File: config.mk
export PLATFORM = asap7
export DESIGN_NAME = gated_counter_spi
export DESIGN_NICKNAME = d
export VERILOG_FILES = /design/src/rtl/gated_counter_spi.sv
export SDC_FILE = /design/constraint.sdc
export NUM_CORES = 1
export LEC_CHECK = 0
export BUFFER_PORTS_ARGS = -buffer_cell BUFx3_ASAP7_75t_R
export CORE_MARGIN = 2.5
export CORE_UTILIZATION = 63
export CORNER = TC
export DETAILED_ROUTE_END_ITERATION = 16
export GPL_ROUTABILITY_DRIVEN = 0
export PLACE_DENSITY = 0.87
export SLEW_MARGIN = 40
export SYNTH_ARGS = -nofsm -noshare
export SYNTH_HDL_FRONTEND = slang
export SYNTH_SLANG_ARGS = --single-unit
File: constraint.sdc
# times in ps, capacitances in fF
create_clock -name clk -period 430 [get_ports clk]
set_clock_uncertainty 10 [all_clocks]
set_input_delay 43 -clock clk [delete_from_list [all_inputs] [get_ports clk]]
set_output_delay 43 -clock clk [all_outputs]
set_load 0.5 [all_outputs]
File: src/rtl/gated_counter_spi.sv
// -----------------------------------------------------------------------------
// gated_counter_spi
//   Multi-channel gated event counter with a SPI-master frame output.
//   Each event input is synchronised and rising edges are counted. In gated
//   mode the counters restart on every measurement window (gate high). In
//   totalize mode they accumulate forever. On every gate falling edge the
//   counters are snapshotted and shipped out as one SPI mode-0 frame:
//     {seq, overrun, mode, ovf[CHANNELS-1:0], ch0, ch1, ...}, MSB first.
//
// Ports
//   clk      : single clock, everything on the rising edge
//   reset_n  : synchronous active-low reset
//   gate     : asynchronous measurement-window input (high = measure)
//   ev       : asynchronous event inputs, one per channel
//   mode     : 0 = gated (clear per window), 1 = totalize
//   ss_n     : SPI slave select, active low
//   sclk     : SPI clock, idle low
//   mosi     : SPI data, MSB first
//   done     : one-clk pulse when a frame has finished
//   busy     : high while a frame is being transmitted
// -----------------------------------------------------------------------------
module gated_counter_spi #(
  parameter int WIDTH    = 32,
  parameter int CHANNELS = 2,
  parameter int CLKDIV   = 4,
  parameter int SEQ_BITS = 8
) (
  input  logic                clk,
  input  logic                reset_n,
  input  logic                gate,
  input  logic [CHANNELS-1:0] ev,
  input  logic                mode,
  output logic                ss_n,
  output logic                sclk,
  output logic                mosi,
  output logic                done,
  output logic                busy
);

  localparam int FRAME_BITS = SEQ_BITS + 2 + CHANNELS + CHANNELS * WIDTH;
  localparam int DIV_W      = (CLKDIV > 1) ? $clog2(CLKDIV) : 1;
  localparam int BIT_W      = $clog2(FRAME_BITS);

  typedef enum logic [1:0] {IDLE, SETUP, SHIFT, HOLD} state_t;

  // ---------------------------------------------------------------------------
  // Input synchronisers and edge detection. Bit CHANNELS carries the gate.
  // ---------------------------------------------------------------------------
  logic [CHANNELS:0] sync1, sync2, sync_d;
  logic [CHANNELS:0] rise, fall;
  logic [1:0]        warm;
  logic              armed;

  // Edges are suppressed until the pipeline holds real input samples, so an
  // input that is already high when reset releases is not seen as a rise.
  assign armed = (warm == 2'd3);
  assign rise  = armed ? (sync2 & ~sync_d) : '0;
  assign fall  = armed ? (~sync2 & sync_d) : '0;

  // NOTE: sequential state is written with non-blocking assignments only, so
  // every flop samples the pre-edge values of the others.
  always_ff @(posedge clk) begin
    if (!reset_n) begin
      sync1  <= '0;
      sync2  <= '0;
      sync_d <= '0;
      warm   <= '0;
    end else begin
      sync1  <= {gate, ev};
      sync2  <= sync1;
      sync_d <= sync2;
      if (!armed) warm <= warm + 2'd1;
    end
  end

  logic gate_lvl, gate_rise, gate_fall;
  assign gate_lvl  = sync2[CHANNELS];
  assign gate_rise = rise[CHANNELS];
  assign gate_fall = fall[CHANNELS];

  // ---------------------------------------------------------------------------
  // Counters, overflow and frame bookkeeping
  // ---------------------------------------------------------------------------
  state_t              state, state_nxt;
  logic [WIDTH-1:0]    cnt     [CHANNELS];
  logic [WIDTH-1:0]    cnt_nxt [CHANNELS];
  logic [CHANNELS-1:0] sat, ovf;
  logic                overrun;
  logic [SEQ_BITS-1:0] seq, seq_inc;
  logic                take;

  assign busy    = (state != IDLE);
  assign take    = gate_fall & ~busy;
  assign seq_inc = seq + SEQ_BITS'(1);

  // NOTE: every combinational output gets a default before any branch, so no
  // path can leave it unassigned and infer a latch.
  always_comb begin
    sat = '0;
    for (int c = 0; c < CHANNELS; c++) begin
      cnt_nxt[c] = cnt[c];
      if (!mode && gate_rise) begin
        cnt_nxt[c] = WIDTH'(rise[c]);
      end else if ((mode || gate_lvl) && rise[c]) begin
        if (&cnt[c]) sat[c] = 1'b1;
        else         cnt_nxt[c] = cnt[c] + WIDTH'(1);
      end
    end
  end

  // The frame is assembled from next-cycle values so an edge or saturation
  // landing in the snapshot cycle is included.
  logic [FRAME_BITS-1:0] frame_load;
  always_comb begin
    frame_load = '0;
    frame_load[FRAME_BITS-1 -: SEQ_BITS]         = seq_inc;
    frame_load[CHANNELS*WIDTH + CHANNELS + 1]    = overrun;
    frame_load[CHANNELS*WIDTH + CHANNELS]        = mode;
    frame_load[CHANNELS*WIDTH +: CHANNELS]       = ovf | sat;
    for (int c = 0; c < CHANNELS; c++)
      frame_load[(CHANNELS-1-c)*WIDTH +: WIDTH] = cnt_nxt[c];
  end

  // NOTE: the counter array is reset element by element; it is a handful of
  // flops, not a RAM, so a reset loop is cheap and required here.
  always_ff @(posedge clk) begin
    if (!reset_n) begin
      for (int c = 0; c < CHANNELS; c++) cnt[c] <= '0;
      ovf     <= '0;
      overrun <= 1'b0;
      seq     <= '0;
    end else begin
      cnt <= cnt_nxt;
      if (take) begin
        // A saturation in the snapshot cycle stays flagged for the next frame.
        ovf     <= sat;
        overrun <= 1'b0;
        seq     <= seq_inc;
      end else begin
        ovf <= ovf | sat;
        if (gate_fall) overrun <= 1'b1;
      end
    end
  end

  // ---------------------------------------------------------------------------
  // SPI frame FSM
  // ---------------------------------------------------------------------------
  logic [DIV_W-1:0]      div_cnt;
  logic [BIT_W-1:0]      bit_cnt;
  logic [FRAME_BITS-1:0] shreg;
  logic                  sclk_q, done_q, tick, last_bit;

  assign tick     = (div_cnt == DIV_W'(CLKDIV - 1));
  assign last_bit = (bit_cnt == BIT_W'(FRAME_BITS - 1));

  always_ff @(posedge clk) begin
    if (!reset_n) state <= IDLE;
    else          state <= state_nxt;
  end

  always_comb begin
    state_nxt = state;
    case (state)
      IDLE:  if (take) state_nxt = SETUP;
      SETUP: if (tick) state_nxt = SHIFT;
      SHIFT: if (tick && sclk_q && last_bit) state_nxt = HOLD;
      HOLD:  if (tick) state_nxt = IDLE;
      default: state_nxt = IDLE;
    endcase
  end

  always_ff @(posedge clk) begin
    if (!reset_n) begin
      div_cnt <= '0;
      bit_cnt <= '0;
      shreg   <= '0;
      sclk_q  <= 1'b0;
      done_q  <= 1'b0;
    end else begin
      done_q  <= (state == HOLD) && tick;
      div_cnt <= (state == IDLE || tick) ? '0 : div_cnt + DIV_W'(1);
      case (state)
        IDLE: begin
          if (take) begin
            shreg   <= frame_load;
            bit_cnt <= '0;
          end
        end
        SETUP: if (tick) sclk_q <= 1'b1;
        SHIFT: begin
          if (tick) begin
            if (sclk_q) begin
              // Data moves only on the falling edge; the last bit is held
              // through HOLD so mosi never changes at the final fall.
              sclk_q <= 1'b0;
              if (!last_bit) begin
                shreg   <= shreg << 1;
                bit_cnt <= bit_cnt + BIT_W'(1);
              end
            end else begin
              sclk_q <= 1'b1;
            end
          end
        end
        default: sclk_q <= 1'b0;
      endcase
    end
  end

  assign ss_n = (state == IDLE);
  assign sclk = sclk_q;
  assign mosi = (state != IDLE) & shreg[FRAME_BITS-1];
  assign done = done_q;

endmodule

# Yosys cells after proc, flatten, opt, wreduce, memory -nomap -nowiden
# Index checks and enable logic that the tools add are counted.
# W data, S select, Z words.
# word_totals
input_bits	6
word_cells	97
register_bits	175
output_inout_bits	5
# classes
bitwise	10
n_mux	34
add_sub_neg	6
reduce_logical	19
n_eq_ne	13
# op_table
cell	count
$mux W76	4
$mux W32	6
$pmux W76 S2	1
$add A32 B1 Y32 const B	2
$reduce_and A32 Y1	2
$mux W7	4
$pmux W7 S2	1
$ne A2 B2 Y1 const B	6
$mux W2	5
$mux W1	9
$add A8 B1 Y8 const B	1
$eq A2 B2 Y1 const B	4
$pmux W2 S4	1
$add A7 B1 Y7 const B	1
$eq A7 B7 Y1 const B	1
$and A3 B3 Y3	2
$logic_and A1 B1 Y1	6
$mux W3	2
$not A3 Y3	2
$reduce_and A5 Y1	1
$add A2 B1 Y2 const B	2
$reduce_and A4 Y1	1
$reduce_bool A2 Y1	2
$reduce_or A2 Y1	2
other kinds (10)	14

# Depth between registers and ports, before layout
# Gate-level depths: netlist (run 1).
# depth
depth_word	9
mapped_depth	9
ltp_nobuf	8

# Worst setup path after synthesis (run 1)
# Ideal clock, no wire load.
# synth_path
path_kind	register to register
from	register cnt[18] (netlist name)
to	register shreg[10]
t_arrival_ps	334.4
setup_ps	20.0
path_stages_with_launch	9
synth_period_minus_slack_ps	364.4
path_slack_ps	65.6
required_ps	400.0
path_cell_list	DFFHQNx1 > OR4x1 > OR3x1 > OR3x1 > OR4x1 > NOR2x2 > BUFx2 > AND2x2 > AO21x1
# synth_between
elab_chain_len	6
# synth_lines
element	line	text
start, declared	85	logic [WIDTH-1:0] cnt [CHANNELS];
start signal, assigned	133	cnt <= cnt_nxt;
$reduce_and A32 Y1	105	if (&cnt[c]) sat[c] = 1'b1;
$mux W32	105	
$mux W32	104	end else if ((mode || gate_lvl) && rise[c]) begin
$mux W32	102	if (!mode && gate_rise) begin
$mux W76	185	if (take) begin
$pmux W76 S2	183	case (state)
end signal, assigned	186	shreg <= frame_load;
end signal, assigned	198	shreg <= shreg << 1;
end, declared	151	logic [FRAME_BITS-1:0] shreg;
# No other way between the ends. The select of a mux whose other input is x is not followed.
# A chain may end at the register's enable or synchronous reset.

# Worst setup path after layout (run 1)
# layout_path
from	register cnt[18] (netlist name)
to	register shreg[12]
# The elaborated chain is that of the path after synthesis.

==> summary.md, run 1 <==
| Metric | Value |
|---|---|
| Vias in the first global route | 7393 |
| Adder-Cell Fraction of Synth Area | 0% |
| Fin util | 69.49% |
| # IOs | 11 |
| TritonCTS clock tree | done |
| H-tree depth | 4 |
| PortBufs | 10 |
| Synthesized area | 121.5 µm² |
| Setup_tns | 0 ps |
| Post-route cell area | 129.7 µm² |
| Post-CTS Setup Inserts | 0 |
| FF+latch count, synth | 175 |
| CTS sink cnt | 175 |
| Leading cell types by count after synthesis | 175 x DFFHQNx1, 64 x OAI22x1, 57 x AND2x2, 57 x OR3x1, 55 x BUFx2 |
| CTS Hold Bufs | 10 |
| Post-Syn Nets | 854 |
| CP startpoint kind | flop |
| XOR/XNOR share of the synthesized area | 6.731% |
| Cell Area, Placed | 123.1 µm² |
| Clock root buffer | BUFx4 |
| Syn-to-layout area delta | 6.731% |
| # diodes | 0 |
| RSZ-0062 raised after global routing | false |
| Final setup margin | 32.01 ps |
| Final period util | 92.56% |
| Std cell rows | 50 |
| WL final | 2105 µm |
| DRC Markers | 0 |
| Num CTS Buffers | 17 |
| Crit path DAT | 459 ps |
| Final setup fails | 0 |
| Core box area | 186.6 µm² |
| Fmax | 2513 MHz |
| Fin. Hold Viols | 0 |
| Tmin final | 398.0 ps |
| Die Height | 18.89 µm |
| Largest family of logic cells by synthesized area | compound AO/OA/AOI/OAI gates |
| Initial Utilization | 65.11% |
| Die width | 18.89 µm |
| Die ar. | 356.7 µm² |
| Slew headroom | 50.68% |
| Simple-gate share of the synthesized area | 21.18% |
| Pwr per Cell Area | 7322 nW/µm² |
| 1st-pass router iterations | 4 |
| Compound-gate portion of the synthesized area | 25.25% |
| Reg power frac | 51.1% |
| Yosys top cell area share | 42.00% |
| Post-route ant nets | 0 |
| First-pass GRT wire length | 3510 µm |
| Worst-path clk slew | 18 ps |
| Nets | 854 |
| Comb power frac | 1.9% |
| Post-Syn Instances | 848 |
| Seq. cell area | 51.03 µm² |
| Most frequent cell after synthesis | DFFHQNx1 |
| Routed len/inst | 2.193 µm |
| Top cells by area, synth | DFFHQNx1 42%, OAI22x1 7.7%, XOR2x2 4.8% |
| Setup crit end kind | flop |
| Leakage power | 127.1 nW |
| Hpwl dp | 1431 µm |
| Synth Warn # | 1 |
| Primary FF master, synth | DFFHQNx1 |
| Switching Share | 21.24% |
| CP Max Fanout | 22 |
| Worst skew pair latency | 86 ps |
| All-Layer GR Usage | 7.073% |
| Via Count | 7975 |
| Crit path kind | reg2reg |
| Req. time, crit path | 491 ps |
| Cell accounting for the most synthesized area | DFFHQNx1 |
| Status | completed |
| Psw | 201.7 µW |
| Clock network power share | 47.0% |
| Tightest Pin Transition | 157.8 ps |
| Synth cell types | 32 |
| DR iter-0 viols | 242 |
| Register area share after synthesis | 42.00% |
| Footprint of the multi-input gates | 64.59 µm² |
| Max Root-Sink Buffers | 2 |
| Max VDD drop | 0.002846 V |
| Vias per inst | 8.307 |
| Resized cells post-CTS | 0 |
| Largest net degree at the start of global routing | 65 |
| Worst slack, placed | 41.53 ps |
| Total grt overflow | 0 |
| Layout filler cell count | 837 |
| FFs w/ async S/R, synth | 0% |
| Proportion of layout cells with a drive suffix above 1 | 32.09% |
| Slew Viols, Final | 0 |
| Worst Hold Class | in2reg |
| Max-Cap Viols | 0 |
| Internal | 747.7 µW |
| Syn_area_per_cell | 0.1433 µm² |
| Final Power | 949.6 µW |
[critical path: stages (launching register included)]
cell and delay [ps]:
DFFHQNx1 70, OR4x1 49, OR3x1 40, OR3x1 35
OR4x1 53, NOR2x2 35, BUFx6f 33, OR2x2 28
AO22x1 22
[cell type report]
| type | instances | area share [%] |
|---|---|---|
| tap | 100 | 2.248 |
| timing repair buffer | 41 | 3.013 |
| multi-input combinational | 582 | 49.80 |
| clock buffer | 24 | 3.969 |
| sequential | 175 | 39.35 |
| clock inverter | 7 | 0.5509 |
| inverter | 31 | 1.068 |
[power groups by stage]
| stage | clock network (mW) | logic [mW] | registers [mW] |
|---|---|---|---|
| after floorplan | 0 | 0.0138 | 0.502 |
| after global placement | 0 | 0.0156 | 0.502 |
| after detailed placement | 0 | 0.0160 | 0.502 |
| after CTS | 0.448 | 0.0176 | 0.486 |
| after global routing | 0.463 | 0.0185 | 0.484 |
| final | 0.447 | 0.0176 | 0.485 |
[per-layer routing]
| metal | wire length [µm] | GRT usage (%) | vias to the layer above | share of wire (%) |
|---|---|---|---|---|
| M1 | - | - | 3093 | - |
| M3 | 1074 | 14.62 | 456 | 51 |
| M5 | 30 | 1.343 | 0 | 1.4 |
| M6 | 0 | 0 | 0 | 0 |
| M7 | 0 | 0 | - | 0 |
| M2 | 821 | 16.32 | 4384 | 39 |
| M4 | 178 | 1.773 | 42 | 8.5 |
[registers in the layout (all words and copies together) (netlist names)]
register and cells:
overrun 1, ovf 2, done 1, sync1 3, shreg 76, sclk 1, bit_cnt 7, div_cnt 2
sync2 3, warm 2, sync_d 3, seq 8, cnt 64, state 2
[stage by stage]
step                      std cells  hold WS, ps
after global placement          919        39.60
final                           960        4.333
after floorplan                 848        38.86
after detailed placement        919        39.40
after global routing            960        1.005
after CTS                       960        2.076
[cell families (layout without fill, tap and decap cells)]
family                    after synthesis  count (layout)
AOI/OAI and AO/OA                     253             253
xor gates and xnor gates               51              51
buffers and inverters                  91             103
DFF                                   175             175
and+or+nand+nor                       278             278
[worst paths after layout]
kind	from	endpoint	slack, ps	cells past startpoint
max	cnt[18]	shreg[12]	32	8
min	reset_n	div_cnt[1]	4	2
max reg2reg	cnt[18]	shreg[12]	32	8
min reg2reg	sync1[2]	sync2[2]	36	1
[layout by cell type, fill, tap and decap left out, drive strengths merged, types with 25 or more instances in the layout]
cell type  synthesis  layout
OR3               57      57
XOR2              36      36
OR4               48      48
NOR2              31      31
DFFHQN           175     175
OAI22             64      64
BUF               60      65
NAND2             25      25
AND2              57      57
AO22              34      34
AO21              52      52
OA21              43      43
INV               31      38
No activity file was read; power rests on OpenSTA's default activity.
==> run 2: changes to the inputs <==
- GPL_TIMING_DRIVEN: default -> 0
==> summary.md, run 2 (same netlist as run 1, synthesis figures left out) <==
| Metric | Value |
|---|---|
| CP startpoint kind | flop (unchanged) |
| Top delay family on crit path | simple AND/OR/NAND/NOR gates (unchanged) |
| Final setup margin | 11.25 ps (was 32.01 ps) |
| RSZ-0062 raised after global routing | false (unchanged) |
| Total grt overflow | 0 (unchanged) |
| H-tree depth | 4 (unchanged) |
| # diodes | 0 (unchanged) |
| Final Power | 967.1 µW (was 949.6 µW) |
| 1st-pass router iterations | 4 (unchanged) |
| Std cell rows | 50 (unchanged) |
| Max-Cap Viols | 0 (unchanged) |
| # IOs | 11 (unchanged) |
| Critical Path Slowest Stage Cell | DFFHQNx1 (unchanged) |
| CP peak stage delay | 71 ps (was 70 ps) |
| Die width | 18.89 µm (unchanged) |
| Fin. Hold Viols | 0 (unchanged) |
| Vias per inst | 8.731 (was 8.307) |
| Vias in the first global route | 7752 (was 7393) |
| Req. time, crit path | 492 ps (was 491 ps) |
| Slew headroom | 73.13% (was 50.68%) |
| PortBufs | 10 (unchanged) |
| Crit path kind | reg2reg (unchanged) |
| Hpwl dp | 1870 µm (was 1431 µm) |
| Max Root-Sink Buffers | 2 (unchanged) |
| TritonCTS clock tree | done (unchanged) |
| Die Height | 18.89 µm (unchanged) |
| Top flop regs | shreg x76, cnt x64, seq x8 (unchanged) |
| Setup crit end kind | flop (unchanged) |
| Pwr per Cell Area | 7304 nW/µm² (was 7322 nW/µm²) |
| Worst skew pair latency | 88 ps (was 86 ps) |
| CP cell instances | OR4x1 -> OR3x1 -> OR3x1 -> OR4x1 -> NOR2x2 -> BUFx2 -> AND2x2 -> AO21x1 (was OR4x1 -> OR3x1 -> OR3x1 -> OR4x1 -> NOR2x2 -> BUFx6f -> OR2x2 -> AO22x1) |
| WP buf/inv | 1 (unchanged) |
| Proportion of layout cells with a drive suffix above 1 | 35.29% (was 32.09%) |
| Commonest non-fill, non-tap cell in the layout | DFFHQNx1 (unchanged) |
| Status | completed (unchanged) |
| Final setup fails | 0 (unchanged) |
| Initial Utilization | 65.11% (unchanged) |
| CTS sink cnt | 175 (unchanged) |
| Via Count | 8740 (was 7975) |
| Tightest Pin Transition | 85.99 ps (was 157.8 ps) |
| Worst-path clk slew | 18 ps (about the same) |
| First-pass GRT wire length | 4065 µm (was 3510 µm) |
| Setup_tns | 0 ps (unchanged) |
| Max FFs per register | 76 (unchanged) |
| Worst Hold Class | in2reg (unchanged) |
| Final period util | 97.38% (was 92.56%) |
| Routed len/inst | 2.591 µm (was 2.193 µm) |
| Max VDD drop | 0.003661 V (was 0.002846 V) |
| CP Max Fanout | 10 (was 22) |
| Post-CTS Setup Inserts | 0 (unchanged) |
| Largest net degree at the start of global routing | 17 (was 65) |
| Slew Viols, Final | 0 (unchanged) |
| Worst slack, placed | 3.867 ps (was 41.53 ps) |
| Tmin final | 418.8 ps (was 398.0 ps) |
| Num CTS Buffers | 17 (unchanged) |
| WL final | 2594 µm (was 2105 µm) |
| Fmax | 2388 MHz (was 2513 MHz) |
| Die ar. | 356.7 µm² (unchanged) |
| Top reg by flops | shreg (unchanged) |
| Syn-to-layout area delta | 8.975% (was 6.731%) |
| Crit path DAT | 481 ps (was 459 ps) |
| Post-route ant nets | 0 (unchanged) |
| All-Layer GR Usage | 8.607% (was 7.073%) |
| Nets | 894 (was 854) |
| Leakage power | 129.5 nW (was 127.1 nW) |
| DRC Markers | 0 (unchanged) |
| Core box area | 186.6 µm² (unchanged) |
| Most frequent cells in the layout | 175 x DFFHQNx1, 67 x BUFx2, 64 x OAI22x1 (was 175 x DFFHQNx1, 64 x OAI22x1, 57 x OR3x1, 57 x AND2x2, 51 x AO21x1) |
| Clock root buffer | BUFx4 (unchanged) |
| DR iter-0 viols | 159 (was 242) |
-- run 2: cell types whose count changed in the layout (fill, tap and decap cells not counted), sizes merged --
cell,before,now
CKINVDC,0,1
BUF,65,106
INV,38,37
-- run 2: worst min-delay path: stages --
cell      delay, ps
BUFx2            15
BUFx3            21
INVx1            18
AOI211x1         12
-- run 2: layout make-up --
class	count	area [µm²]
Buffer	60	4.505
Clock buffer	25	5.395
Clock inverter	7	0.8602
Fill cell	833	54.21
Inverter	31	1.385
Multi-Input combinational cell	582	64.65
Sequential cell	175	51.03
Tap cell	100	2.916
Timing Repair Buffer	21	1.677
-- run 2: what timing repair did --
item | CTS | global route
endpoints found under the hold margin | 9 | 0
hold buffers | 11 | 0
resized for setup | 0 | 1
setup endpoints to repair | 0 | 10
-- run 2: path summary, 6_finish.rpt --
path / start / endpoint / slack [ps] / cells after the start
setup / recovery: cnt[18] / shreg[11] / 11 / 8
hold / removal: reset_n / shreg[75] / 0.9 / 4
setup reg to reg: cnt[18] / shreg[11] / 11 / 8
hold reg to reg: sync1[0] / sync2[0] / 39 / 1
-- run 2: report_power, final --
group / leakage, nW / internal [mW] / switching [mW]
combinational: 82.3 / 0.00676 / 0.0144
clock: 8.92 / 0.271 / 0.190
sequential: 38.3 / 0.484 / 0.00150
-- run 2: metal layers --
| layer | routed length, µm | up-vias | track usage [%] |
|---|---|---|---|
| M1 | - | 3174 | - |
| M5 | 23 | 2 | 1.132 |
| M3 | 1335 | 683 | 18.33 |
| M4 | 315 | 35 | 2.314 |
| M7 | 0 | - | 0 |
| M6 | 0 | 0 | 0 |
| M2 | 919 | 4846 | 19.53 |
-- run 2: per-stage QoR --
stage | std cells | instance area, µm² | hold WS (ps) | utilization [%]
6_report | 1001 | 132.4 | 0.9436 | 70.95
3_3_place_gp | 958 | 125.3 | 40.73 | 67.14
3_5_place_dp | 958 | 125.3 | 40.74 | 67.14
2_1_floorplan | 848 | 121.5 | 38.86 | -
5_1_grt | 1001 | 132.4 | 1.540 | 70.95
4_1_cts | 1001 | 132.4 | 0.7540 | 70.92
